## src/rtl/imem_port_arbiter_if.sv

```systemverilog
// Loader, fetch and instruction-memory signal bundle for imem_port_arbiter.
// master: requester/memory side, slave: arbiter side.
interface imem_port_arbiter_if #(
    parameter int unsigned WIDTH1 = 32
);
    logic              load_req;
    logic [WIDTH1-1:0] load_addr;
    logic [WIDTH1-1:0] load_wdata;
    logic              load_gnt;

    logic              fetch_req;
    logic [WIDTH1-1:0] fetch_addr;
    logic              fetch_flush;
    logic              fetch_gnt;
    logic              fetch_rvalid;
    logic [WIDTH1-1:0] fetch_rdata;

    logic [WIDTH1-1:0] mem_addr;
    logic              mem_wr;
    logic [WIDTH1-1:0] mem_wdata;
    logic [WIDTH1-1:0] mem_rdata;

    logic              oob_err;

    modport master (
        output load_req, load_addr, load_wdata,
        output fetch_req, fetch_addr, fetch_flush,
        output mem_rdata,
        input  load_gnt, fetch_gnt, fetch_rvalid, fetch_rdata,
        input  mem_addr, mem_wr, mem_wdata, oob_err
    );

    modport slave (
        input  load_req, load_addr, load_wdata,
        input  fetch_req, fetch_addr, fetch_flush,
        input  mem_rdata,
        output load_gnt, fetch_gnt, fetch_rvalid, fetch_rdata,
        output mem_addr, mem_wr, mem_wdata, oob_err
    );
endinterface

```

## src/rtl/imem_port_arbiter.sv

```systemverilog
// Shares a single-port, 1-cycle-latency instruction memory between the program
// loader (writes) and the fetch unit (reads), with bounded loader bursts.
module imem_port_arbiter #(
    parameter int unsigned WIDTH1       = 32,
    parameter int unsigned MEM_SIZE     = 1024,
    parameter int unsigned MAX_WR_BURST = 4
) (
    input logic                clk,
    input logic                reset,
    imem_port_arbiter_if.slave bus
);
    localparam int unsigned       STREAK_W   = $clog2(MAX_WR_BURST + 1);
    localparam logic [WIDTH1-1:0] ADDR_LIMIT = WIDTH1'(MEM_SIZE);
    localparam logic [STREAK_W-1:0] STREAK_MAX = STREAK_W'(MAX_WR_BURST);

    logic [STREAK_W-1:0] wr_streak_q;
    logic                rd_pend_q;
    logic                oob_q;
    logic                oob_err_q;

    logic fetch_ok_c;
    logic fetch_turn_c;
    logic load_gnt_c;
    logic fetch_gnt_c;
    logic load_oob_c;
    logic fetch_oob_c;
    logic rvalid_c;

    // Arbitration: loader first, fetch forced through after a full write burst.
    always_comb begin
        fetch_ok_c   = bus.fetch_req & ~bus.fetch_flush;
        fetch_turn_c = fetch_ok_c & (wr_streak_q == STREAK_MAX);
        load_gnt_c   = ~reset & bus.load_req & ~fetch_turn_c;
        fetch_gnt_c  = ~reset & fetch_ok_c & ~load_gnt_c;
        load_oob_c   = (bus.load_addr >= ADDR_LIMIT);
        fetch_oob_c  = (bus.fetch_addr >= ADDR_LIMIT);
        rvalid_c     = ~reset & rd_pend_q & ~bus.fetch_flush;
    end

    // Memory drive and response outputs; out-of-range writes are dropped here.
    always_comb begin
        bus.load_gnt     = load_gnt_c;
        bus.fetch_gnt    = fetch_gnt_c;
        bus.mem_wr       = load_gnt_c & ~load_oob_c;
        bus.mem_addr     = load_gnt_c ? bus.load_addr : bus.fetch_addr;
        bus.mem_wdata    = load_gnt_c ? bus.load_wdata : '0;
        bus.fetch_rvalid = rvalid_c;
        bus.fetch_rdata  = (rvalid_c && !oob_q) ? bus.mem_rdata : '0;
        bus.oob_err      = oob_err_q;
    end

    // Consecutive load grants; saturates so a late fetch request still wins next.
    always_ff @(posedge clk or posedge reset) begin
        if (reset) begin
            wr_streak_q <= '0;
        end else if (fetch_gnt_c || !bus.load_req) begin
            wr_streak_q <= '0;
        end else if (load_gnt_c && (wr_streak_q != STREAK_MAX)) begin
            wr_streak_q <= wr_streak_q + STREAK_W'(1);
        end
    end

    // Read pipeline: one pending slot that refills on back-to-back grants.
    always_ff @(posedge clk or posedge reset) begin
        if (reset) begin
            rd_pend_q <= 1'b0;
            oob_q     <= 1'b0;
        end else begin
            rd_pend_q <= fetch_gnt_c;
            if (fetch_gnt_c) begin
                oob_q <= fetch_oob_c;
            end
        end
    end

    always_ff @(posedge clk or posedge reset) begin
        if (reset) begin
            oob_err_q <= 1'b0;
        end else if ((load_gnt_c && load_oob_c) || (fetch_gnt_c && fetch_oob_c)) begin
            oob_err_q <= 1'b1;
        end
    end
endmodule

```

## src/flat_wrapper.sv

```systemverilog
// flat-port wrapper written by rule: the top's interface ports become plain ports
module imem_port_arbiter_flat 
#(
    parameter int unsigned WIDTH1       = 32,
    parameter int unsigned MEM_SIZE     = 1024,
    parameter int unsigned MAX_WR_BURST = 4
)
  (clk, reset, bus_load_req, bus_load_addr, bus_load_wdata, bus_fetch_req, bus_fetch_addr, bus_fetch_flush, bus_mem_rdata, bus_load_gnt, bus_fetch_gnt, bus_fetch_rvalid, bus_fetch_rdata, bus_mem_addr, bus_mem_wr, bus_mem_wdata, bus_oob_err);
  imem_port_arbiter_if #(.WIDTH1(WIDTH1)) bus_i ();
  input logic clk;
  input logic reset;
  input wire logic [$bits(bus_i.load_req)-1:0] bus_load_req;
  input wire logic [$bits(bus_i.load_addr)-1:0] bus_load_addr;
  input wire logic [$bits(bus_i.load_wdata)-1:0] bus_load_wdata;
  input wire logic [$bits(bus_i.fetch_req)-1:0] bus_fetch_req;
  input wire logic [$bits(bus_i.fetch_addr)-1:0] bus_fetch_addr;
  input wire logic [$bits(bus_i.fetch_flush)-1:0] bus_fetch_flush;
  input wire logic [$bits(bus_i.mem_rdata)-1:0] bus_mem_rdata;
  output wire logic [$bits(bus_i.load_gnt)-1:0] bus_load_gnt;
  output wire logic [$bits(bus_i.fetch_gnt)-1:0] bus_fetch_gnt;
  output wire logic [$bits(bus_i.fetch_rvalid)-1:0] bus_fetch_rvalid;
  output wire logic [$bits(bus_i.fetch_rdata)-1:0] bus_fetch_rdata;
  output wire logic [$bits(bus_i.mem_addr)-1:0] bus_mem_addr;
  output wire logic [$bits(bus_i.mem_wr)-1:0] bus_mem_wr;
  output wire logic [$bits(bus_i.mem_wdata)-1:0] bus_mem_wdata;
  output wire logic [$bits(bus_i.oob_err)-1:0] bus_oob_err;
  assign bus_i.load_req = bus_load_req;
  assign bus_i.load_addr = bus_load_addr;
  assign bus_i.load_wdata = bus_load_wdata;
  assign bus_i.fetch_req = bus_fetch_req;
  assign bus_i.fetch_addr = bus_fetch_addr;
  assign bus_i.fetch_flush = bus_fetch_flush;
  assign bus_i.mem_rdata = bus_mem_rdata;
  assign bus_load_gnt = bus_i.load_gnt;
  assign bus_fetch_gnt = bus_i.fetch_gnt;
  assign bus_fetch_rvalid = bus_i.fetch_rvalid;
  assign bus_fetch_rdata = bus_i.fetch_rdata;
  assign bus_mem_addr = bus_i.mem_addr;
  assign bus_mem_wr = bus_i.mem_wr;
  assign bus_mem_wdata = bus_i.mem_wdata;
  assign bus_oob_err = bus_i.oob_err;
  imem_port_arbiter #(.WIDTH1(WIDTH1), .MEM_SIZE(MEM_SIZE), .MAX_WR_BURST(MAX_WR_BURST)) u_core (.clk(clk), .reset(reset), .bus(bus_i));
endmodule
```

## config.mk

```make
export PLATFORM = ihp-sg13g2
export DESIGN_NAME = imem_port_arbiter_flat
export DESIGN_NICKNAME = d
export VERILOG_FILES = /design/src/rtl/imem_port_arbiter_if.sv /design/src/rtl/imem_port_arbiter.sv /design/src/flat_wrapper.sv
export SDC_FILE = /design/constraint.sdc
export NUM_CORES = 1
export LEC_CHECK = 0
export BUFFER_PORTS_ARGS = -buffer_cell sg13g2_buf_2
export CORE_MARGIN = 20
export CORE_UTILIZATION = 30
export DETAILED_ROUTE_END_ITERATION = 12
export GPL_TIMING_DRIVEN = 0
export PLACE_DENSITY = 0.94
export SLEW_MARGIN = 20
export SYNTH_ARGS = -nofsm -noshare
export SYNTH_HDL_FRONTEND = slang
export SYNTH_SLANG_ARGS = --single-unit
```

## constraint.sdc

```tcl
create_clock -name clk -period 1.1 [get_ports clk]
set_input_delay 0.11 -clock clk [delete_from_list [all_inputs] [get_ports clk]]
set_output_delay 0.11 -clock clk [all_outputs]
set_load 0.02 [all_outputs]
```

Yosys cells after proc, flatten, opt, wreduce, memory -nomap -nowiden. Cells that the tools add are included.

Register bits after elaboration: 6. Bits in latches: 0. RAM bits: 0. Memory bits (read-only): 0. Input bits: 133. Output and inout port bits: 101. Word-level logic and storage cells: 37. Memories kept: 0.

Add/sub/neg operators: 1. Multiply operators: 0. Divide/modulo/power cells: 0. Order comparisons: 2. Equality and inequality tests: 2. Shifts and indexed selects: 0. Muxes and demuxes: 5. Bitwise gates (word level): 14. Reduce and logical (&&, ||, !) cells: 9.

Operator list (number): $mux W32 (3); $ge A32 B11 Y1 const B (2); $and A1 B1 Y1 (9); $mux W3 (2); $not A1 Y1 (5); $logic_and A1 B1 Y1 (4); $add A3 B1 Y3 const B (1); $eq A3 B3 Y1 const B (1); $ne A3 B3 Y1 const B (1); $logic_not A1 Y1 (2); $logic_or A1 B1 Y1 (2); $reduce_bool A2 Y1 (1).

Longest topological paths before layout. Gate-level depths: netlist of the first run.

Depth after elaboration: 9. Mapped depth: 6. Gate-level depth less buffers: 4.

Worst setup path after synthesis of the first run. OpenSTA, ideal clock, no wires.

Path kind: input to output. Start point: input reset. End point: output bus_mem_wdata[22]. Data arrival time: 830 ps. Slack: 160 ps. Stages: 6. Path buffers: 2. Cell sequence: inv_1 nand2_1 a21oi_2 buf_8 buf_2 and2_1.

Word-level cells in the longest chain between the ends: 4.

RTL lines: start, declared (RTL line flat_wrapper.sv:11) `input logic reset;`; $not A1 Y1 (RTL line imem_port_arbiter.sv:33) `load_gnt_c = ~reset & bus.load_req & ~fetch_turn_c;`; $and A1 B1 Y1 (2 in a row) (RTL line imem_port_arbiter.sv:33); via bus_load_gnt (RTL line flat_wrapper.sv:19) `output wire logic [$bits(bus_i.load_gnt)-1:0] bus_load_gnt;`; $mux W32 (RTL line imem_port_arbiter.sv:46) `bus.mem_wdata = load_gnt_c ? bus.load_wdata : '0;`; end, declared (RTL line flat_wrapper.sv:25) `output wire logic [$bits(bus_i.mem_wdata)-1:0] bus_mem_wdata;`.

The timed path passes the listed nets, and every way through them passes these cells.

Worst setup path after layout of the first run.
Start point: register u_core.wr_streak_q[0]. End point: output bus_mem_addr[30].

Word-level cells in the longest chain between the ends: 5.

RTL lines: start, declared (RTL line imem_port_arbiter.sv:16) `logic [STREAK_W-1:0] wr_streak_q;`; start signal, assigned (RTL line imem_port_arbiter.sv:59) `wr_streak_q <= wr_streak_q + STREAK_W'(1);`; $eq A3 B3 Y1 (RTL line imem_port_arbiter.sv:32) `fetch_turn_c = fetch_ok_c & (wr_streak_q == STREAK_MAX);`; $and A1 B1 Y1 (RTL line imem_port_arbiter.sv:32); $not A1 Y1 (RTL line imem_port_arbiter.sv:33); $and A1 B1 Y1 (RTL line imem_port_arbiter.sv:33); $mux W32 (RTL line imem_port_arbiter.sv:45) `bus.mem_addr = load_gnt_c ? bus.load_addr : bus.fetch_addr;`; end, declared (RTL line flat_wrapper.sv:23) `output wire logic [$bits(bus_i.mem_addr)-1:0] bus_mem_addr;`.

No other way between the ends.

==> flow_metrics.py, run 1 <==
metrics = {
    "grt": {
        "gr-total-overflow": 0,
        "grt_pass1_vias": 2252,
        "grt_use_total_pct": 11.9,
        "grt_max_degree": 9,
        "grt_pass1_wl_um": 18500,
        "antenna_found_initial": 0,
    },
    "timing": {
        "slew_viol_final": 0,
        "hold_viol": 0,
        "rsz0062_at_grt": "yes",
        "fmax_ghz": 0.734,
        "setup_viol": 67,
        "whs_ns": 0.144,
        "period_needed_ns": 1.36,
        "clock_skew_ns": 0.000433,
        "setup_slack_ns": -0.262,
        "drv_fanout": 0,
        "setup_tns_ns": -14.27,
        "worst_slew_pin_slew_ns": 0.196,
        "finalCritPeriodShare_pct": 124,
        "maxSlewHeadroom_pct": 92.2,
    },
    "outcome": {
        "status": "finished with violations",
        "violations": "negative setup slack",
    },
    "pwr": {
        "power_mw": 1.21,
        "netSwitchingPower_uw": 359,
        "peakVddDrop_mv": 2.24,
        "intPower_uw": 854,
        "power_frac_clock_pct": 12.9,
        "p_comb_share_pct": 61.3,
        "p_sw_share_pct": 29.6,
        "pwr-share-seq_pct": 25.8,
        "power_density_mw_per_mm2": 229,
        "p_leak_nw": 154,
    },
    "synthesis": {
        "syn_avg_cell_area_sq_um": 13.2,
        "synth_top_area_share_pct": 30.3,
        "yosysMostFrequentCell": "and2_1",
        "ys_ff_latch": 6,
        "ys.flop_type": "dfrbpq_1",
        "synthesis.area_sq_mm": 0.00204,
        "synth_cells": 154,
        "syn_nets": 287,
        "ys_seq_area_share_pct": 14.4,
        "synth_warnings": 1,
        "synth.largest_area_cell": "and2_1",
        "ys_top_cells_by_area": "and2_1 30%, mux2_1 29%, dfrbpq_1 14%",
        "yosys-top-cells-count": "68 x and2_1, 32 x mux2_1, 8 x nor4_1, 6 x buf_2, 6 x dfrbpq_1",
        "yosys.cell_types.count": 24,
    },
    "die": {
        "rows": 21,
        "die-area_sq_mm": 0.0150,
        "chipHeight_um": 122,
        "coreArea_sq_mm": 0.00652,
        "taps": 0,
        "initial_utilization_pct": 31.2,
        "ios": 234,
        "die_x_um": 122,
    },
    "clock_network": {
        "cts_tree": "done",
        "clkLatencyLatePin_ns": 0.16,
        "clockRootBuffer": "buf_4",
        "cts_buffer_depth": 2,
        "cts_made_buffers": 3,
        "htree_levels": 1,
        "cts.sinks": 6,
        "cts.clk_slew.worst_paths_ns": 0.03,
    },
    "placed_design": {
        "dp_cells": 397,
        "hpwl_um": 11400,
        "place_area_sq_mm": 0.00422,
        "portBuffers": 233,
        "place_congestion": 0.664,
    },
    "routing": {
        "ant_nets": 0,
        "wl_metal4_um": 517,
        "wl_per_cell_um": 34.6,
        "wirelength_metal2_um": 6620,
        "viasPerCell": 5.14,
        "dr.pass1.iters": 4,
        "top_layer": "Metal4",
        "via_count": 2162,
        "drtIter0Drc": 123,
        "metal3WireLength_um": 7430,
        "routed_wl_um": 14600,
        "drc": 0,
    },
    "run": {
        "drv_cap": 0,
    },
    "finish": {
        "nFillCells": 242,
        "diodes": 0,
        "drive_above_1_share_pct": 66.7,
        "fin_area_sq_mm": 0.00530,
        "final_cell_count_no_fill": 421,
        "final_nets": 556,
        "area_delta_synth_final_pct": 161,
    },
    "worst_setup_path": {
        "reg2reg_setup_slack_ns": -0.22,
        "crit_required_ns": 0.99,
        "critPathArrivalTime_ns": 1.25,
        "path_max_fanout": 8,
        "critPathKind": "reg2out",
        "critPathLaunchType": "flop",
        "end_kind": "primary output",
    },
    "worst_hold_path": {
        "hp-class": "in2reg",
    },
}
-- per-stage QoR --
| step | util (%) | setup slack (ns) |
|---|---|---|
| 2_1_floorplan | - | 0.160 |
| 3_3_place_gp | 63.7 | -0.0766 |
| 3_5_place_dp | 64.8 | -0.554 |
| 4_1_cts | 76.6 | -0.193 |
| 5_1_grt | 81.4 | -0.313 |
| 6_report | 81.4 | -0.262 |
-- layer usage --
metal / up-vias / global-route usage [%]
Metal5: - / 0
Metal4: 0 / 0.292
Metal3: 86 / 21.4
Metal2: 1009 / 26.4
Metal1: 1067 / -
-- cell type report --
type	instances	area, sq um	area share (%)
inverter	2	12.7	0.239
clock buffer	3	43.5	0.821
multi-input combinational	136	1630	30.7
timing repair buffer	265	3160	59.6
sequential	6	298	5.61
buffer	9	161	3.04
-- registers in the layout, summed over array words and instances (netlist names) --
register / flops
u_core.wr_streak_q: 3
u_core.bus.oob_err: 1
u_core.oob_q: 1
u_core.rd_pend_q: 1
-- cells in the final DEF, fill, tap and decap left out, drive strengths merged --
cell	Yosys	final
nor4	8	8
inv	2	2
and4	2	2
buf	10	277
nor3	2	2
nand2	4	4
xnor2	1	1
dfrbpq	6	6
a221oi	2	2
a21o	2	2
nor2b	4	4
xor2	1	1
or3	1	1
mux2	32	32
or4	2	2
and3	2	2
nor2	3	3
a21oi	2	2
and2	68	68
-- logic make-up (layout without fill, tap and decap cells) --
| logic type | after synthesis | after routing | share of synthesized area [%] |
|---|---|---|---|
| compound gates | 6 | 6 | 3.83 |
| xor+xnor | 2 | 2 | 1.43 |
| buf+inv | 12 | 279 | 6.95 |
| flops | 6 | 6 | 14.4 |
| mux | 32 | 32 | 28.5 |
| simple gates | 96 | 96 | 44.8 |
-- power groups by stage --
stage | Clock (mW) | Sequential, mW | Combinational (mW)
4_1_cts | 0.156 | 0.313 | 0.652
6_report | 0.156 | 0.313 | 0.743
2_1_floorplan | 0 | 0.313 | 0.232
5_1_grt | 0.168 | 0.314 | 0.773
3_5_place_dp | 0 | 0.315 | 0.535
3_3_place_gp | 0 | 0.314 | 0.516
-- worst paths after layout --
kind / from / to / depth (start not counted)
max reg2reg: u_core.wr_streak_q[0]$_DFFE_PP0P_ / u_core.bus.oob_err$_DFFE_PP0P_ / 13
min: bus_load_req / u_core.wr_streak_q[0]$_DFFE_PP0P_ / 2
max: u_core.wr_streak_q[0]$_DFFE_PP0P_ / bus_mem_addr[30] / 10
min in group asynchronous: reset / u_core.wr_streak_q[1]$_DFFE_PP0P_ / 2
min reg2reg: u_core.bus.oob_err$_DFFE_PP0P_ / u_core.bus.oob_err$_DFFE_PP0P_ / 1
max in group asynchronous: reset / u_core.wr_streak_q[2]$_DFFE_PP0P_ / 2
-- worst max-delay path, cell delays in order (launching register included) --
cell,delay (ns)
dfrbpq_2,0.19
nor2_2,0.06
and2_2,0.12
buf_2,0.08
a21oi_2,0.08
buf_8,0.10
buf_16,0.07
buf_16,0.07
buf_16,0.07
mux2_1,0.13
buf_2,0.11
-- timing repair --
item                                    4_1_cts  5_1_grt
hold buffers                                  0        0
setup buffers                                20        3
pin swaps                                    13        5
gates resized for setup                      58       35
endpoints found under the setup margin       90       92
Power figures use the tool's default switching activity.
==> run 2, diff against run 1 <==
--- a/config.mk
+++ b/config.mk
@@ -11,6 +11,7 @@
 export DETAILED_ROUTE_END_ITERATION = 12
 export GPL_TIMING_DRIVEN = 0
 export PLACE_DENSITY = 0.94
+export RECOVER_POWER = 25
 export SLEW_MARGIN = 20
 export SYNTH_ARGS = -nofsm -noshare
 export SYNTH_HDL_FRONTEND = slang
==> flow_metrics.py, run 2 (synthesis gave the netlist of run 1 again) <==
metrics = {
    "worst_setup_path": {
        "end_kind": "primary output",
        "path_max_fanout": 8,
        "critPathLaunchType": "flop",
        "critPathKind": "reg2out",
        "cp_slowest_stage_delay_ns": 0.19,
        "slowest_stage": "dfrbpq_2",
        "path_cells": "nor2_2 -> and2_2 -> buf_2 -> a21oi_2 -> buf_8 -> buf_16 -> buf_16 -> buf_16 -> mux2_1 -> buf_2",
        "crit_path_frequent_cell": "buf_16",
        "crit_required_ns": 0.99,
        "critPathArrivalTime_ns": 1.25,
    },
    "routing": {
        "ant_nets": 0,
        "dr.pass1.iters": 4,
        "drtIter0Drc": 122,
        "drc": 0,
        "routed_wl_um": 14600,
        "metal3WireLength_um": 7430,
        "wirelength_metal2_um": 6620,
        "wl_metal4_um": 517,
        "via_count": 2162,
        "viasPerCell": 5.14,
        "wl_per_cell_um": 34.6,
    },
    "outcome": {
        "status": "finished with violations",
        "violations": "negative setup slack",
    },
    "grt": {
        "grt_pass1_vias": 2252,
        "grt_pass1_wl_um": 18500,
        "grt_use_total_pct": 11.9,
        "grt_max_degree": 9,
        "antenna_found_initial": 0,
        "gr-total-overflow": 0,
    },
    "pwr": {
        "p_sw_share_pct": 29.6,
        "peakVddDrop_mv": 2.24,
        "power_density_mw_per_mm2": 229,
        "power_mw": 1.21,
        "intPower_uw": 853,
        "netSwitchingPower_uw": 359,
        "power_frac_clock_pct": 12.9,
        "pwr-share-seq_pct": 25.8,
        "p_comb_share_pct": 61.3,
        "p_leak_nw": 154,
    },
    "clock_network": {
        "cts_buffer_depth": 2,
        "cts_tree": "done",
        "clkLatencyLatePin_ns": 0.16,
        "clockRootBuffer": "buf_4",
        "htree_levels": 1,
        "cts.sinks": 6,
        "cts.clk_slew.worst_paths_ns": 0.03,
        "cts_made_buffers": 3,
        "cts_hold_buf": 0,
    },
    "finish": {
        "top_register": "u_core.wr_streak_q",
        "largest_register_ffs": 3,
        "final_common_cell": "buf_2",
        "diodes": 0,
        "fin_util_pct": 81.3,
        "drive_above_1_share_pct": 66.3,
        "final_nets": 556,
        "fin_area_sq_mm": 0.00530,
        "area_delta_synth_final_pct": 160,
        "layout.cells.most_common_list": "202 x buf_2, 54 x and2_1, 49 x buf_8",
    },
    "die": {
        "die-area_sq_mm": 0.0150,
        "die_x_um": 122,
        "chipHeight_um": 122,
        "initial_utilization_pct": 31.2,
        "ios": 234,
        "coreArea_sq_mm": 0.00652,
        "rows": 21,
        "taps": 0,
    },
    "timing": {
        "slew_viol_final": 0,
        "drv_fanout": 0,
        "period_needed_ns": 1.36,
        "clock_skew_ns": 0.000433,
        "hold_viol": 0,
        "setup_viol": 67,
        "setup_tns_ns": -14.27,
        "fmax_ghz": 0.734,
        "finalCritPeriodShare_pct": 124,
        "rsz0062_at_grt": "yes",
        "setup_slack_ns": -0.262,
        "worst_slew_pin_slew_ns": 0.196,
        "maxSlewHeadroom_pct": 92.2,
    },
    "placed_design": {
        "pre_cts_ws_ns": -0.554,
        "portBuffers": 233,
        "hpwl_um": 11400,
        "place_congestion": 0.664,
        "place_area_sq_mm": 0.00422,
    },
    "worst_hold_path": {
        "hp-class": "in2reg",
    },
    "run": {
        "drv_cap": 0,
    },
}
-- run 2: final cells by class --
| type | count | area [sq um] |
|---|---|---|
| fillers | 244 | 1220 |
| flip-flops and latches | 6 | 298 |
| inverters | 2 | 10.9 |
| repair buffers | 265 | 3160 |
| clock buffers | 3 | 43.5 |
| plain buffers | 9 | 161 |
| multi-input cells | 136 | 1630 |
-- run 2: power by group through the flow --
stage / Combinational, mW / Sequential [mW] / Clock [mW]
after floorplan: 0.232 / 0.313 / 0
after global placement: 0.516 / 0.314 / 0
after detailed placement: 0.535 / 0.315 / 0
after CTS: 0.652 / 0.313 / 0.156
after global routing: 0.772 / 0.314 / 0.168
final: 0.743 / 0.313 / 0.156
-- run 2: final timing paths --
kind	cells past startpoint	slack (ns)	start	to
setup / recovery	10	-0.26	u_core.wr_streak_q[0]$_DFFE_PP0P_	bus_mem_addr[30]
hold / removal	2	0.14	bus_load_req	u_core.wr_streak_q[0]$_DFFE_PP0P_
setup reg to reg	13	-0.22	u_core.wr_streak_q[0]$_DFFE_PP0P_	u_core.bus.oob_err$_DFFE_PP0P_
hold reg to reg	1	0.32	u_core.bus.oob_err$_DFFE_PP0P_	u_core.bus.oob_err$_DFFE_PP0P_
max in group asynchronous	2	0.71	reset	u_core.wr_streak_q[2]$_DFFE_PP0P_
min in group asynchronous	2	0.37	reset	u_core.wr_streak_q[1]$_DFFE_PP0P_
-- run 2: timing repair --
item | CTS | global route
endpoints found under the setup margin | 90 | 92
pin swaps | 13 | 5
setup buffers | 20 | 3
resized for setup | 58 | 35
-- run 2: metrics by stage --
stage	hold WS [ns]	std cells
floorplan	0.197	154
global placement	0.305	387
detailed placement	0.306	397
CTS	0.137	420
global route	0.143	421
finish	0.144	421
-- run 2: worst max-delay path: cells and delay by family, from the launching register on --
| family | cells | cell delay (ns) |
|---|---|---|
| AO/OA/AOI/OAI | 1 | 0.08 |
| buffers and inverters | 6 | 0.50 |
| flip-flops | 1 | 0.19 |
| multiplexers | 1 | 0.13 |
| AND/OR/NAND/NOR | 2 | 0.18 |
-- run 2: per-layer routing --
metal	global-route usage [%]	part of all wire (%)
Metal2	26.4	45
Metal5	0	0
Metal4	0.292	3.5
Metal3	21.4	51
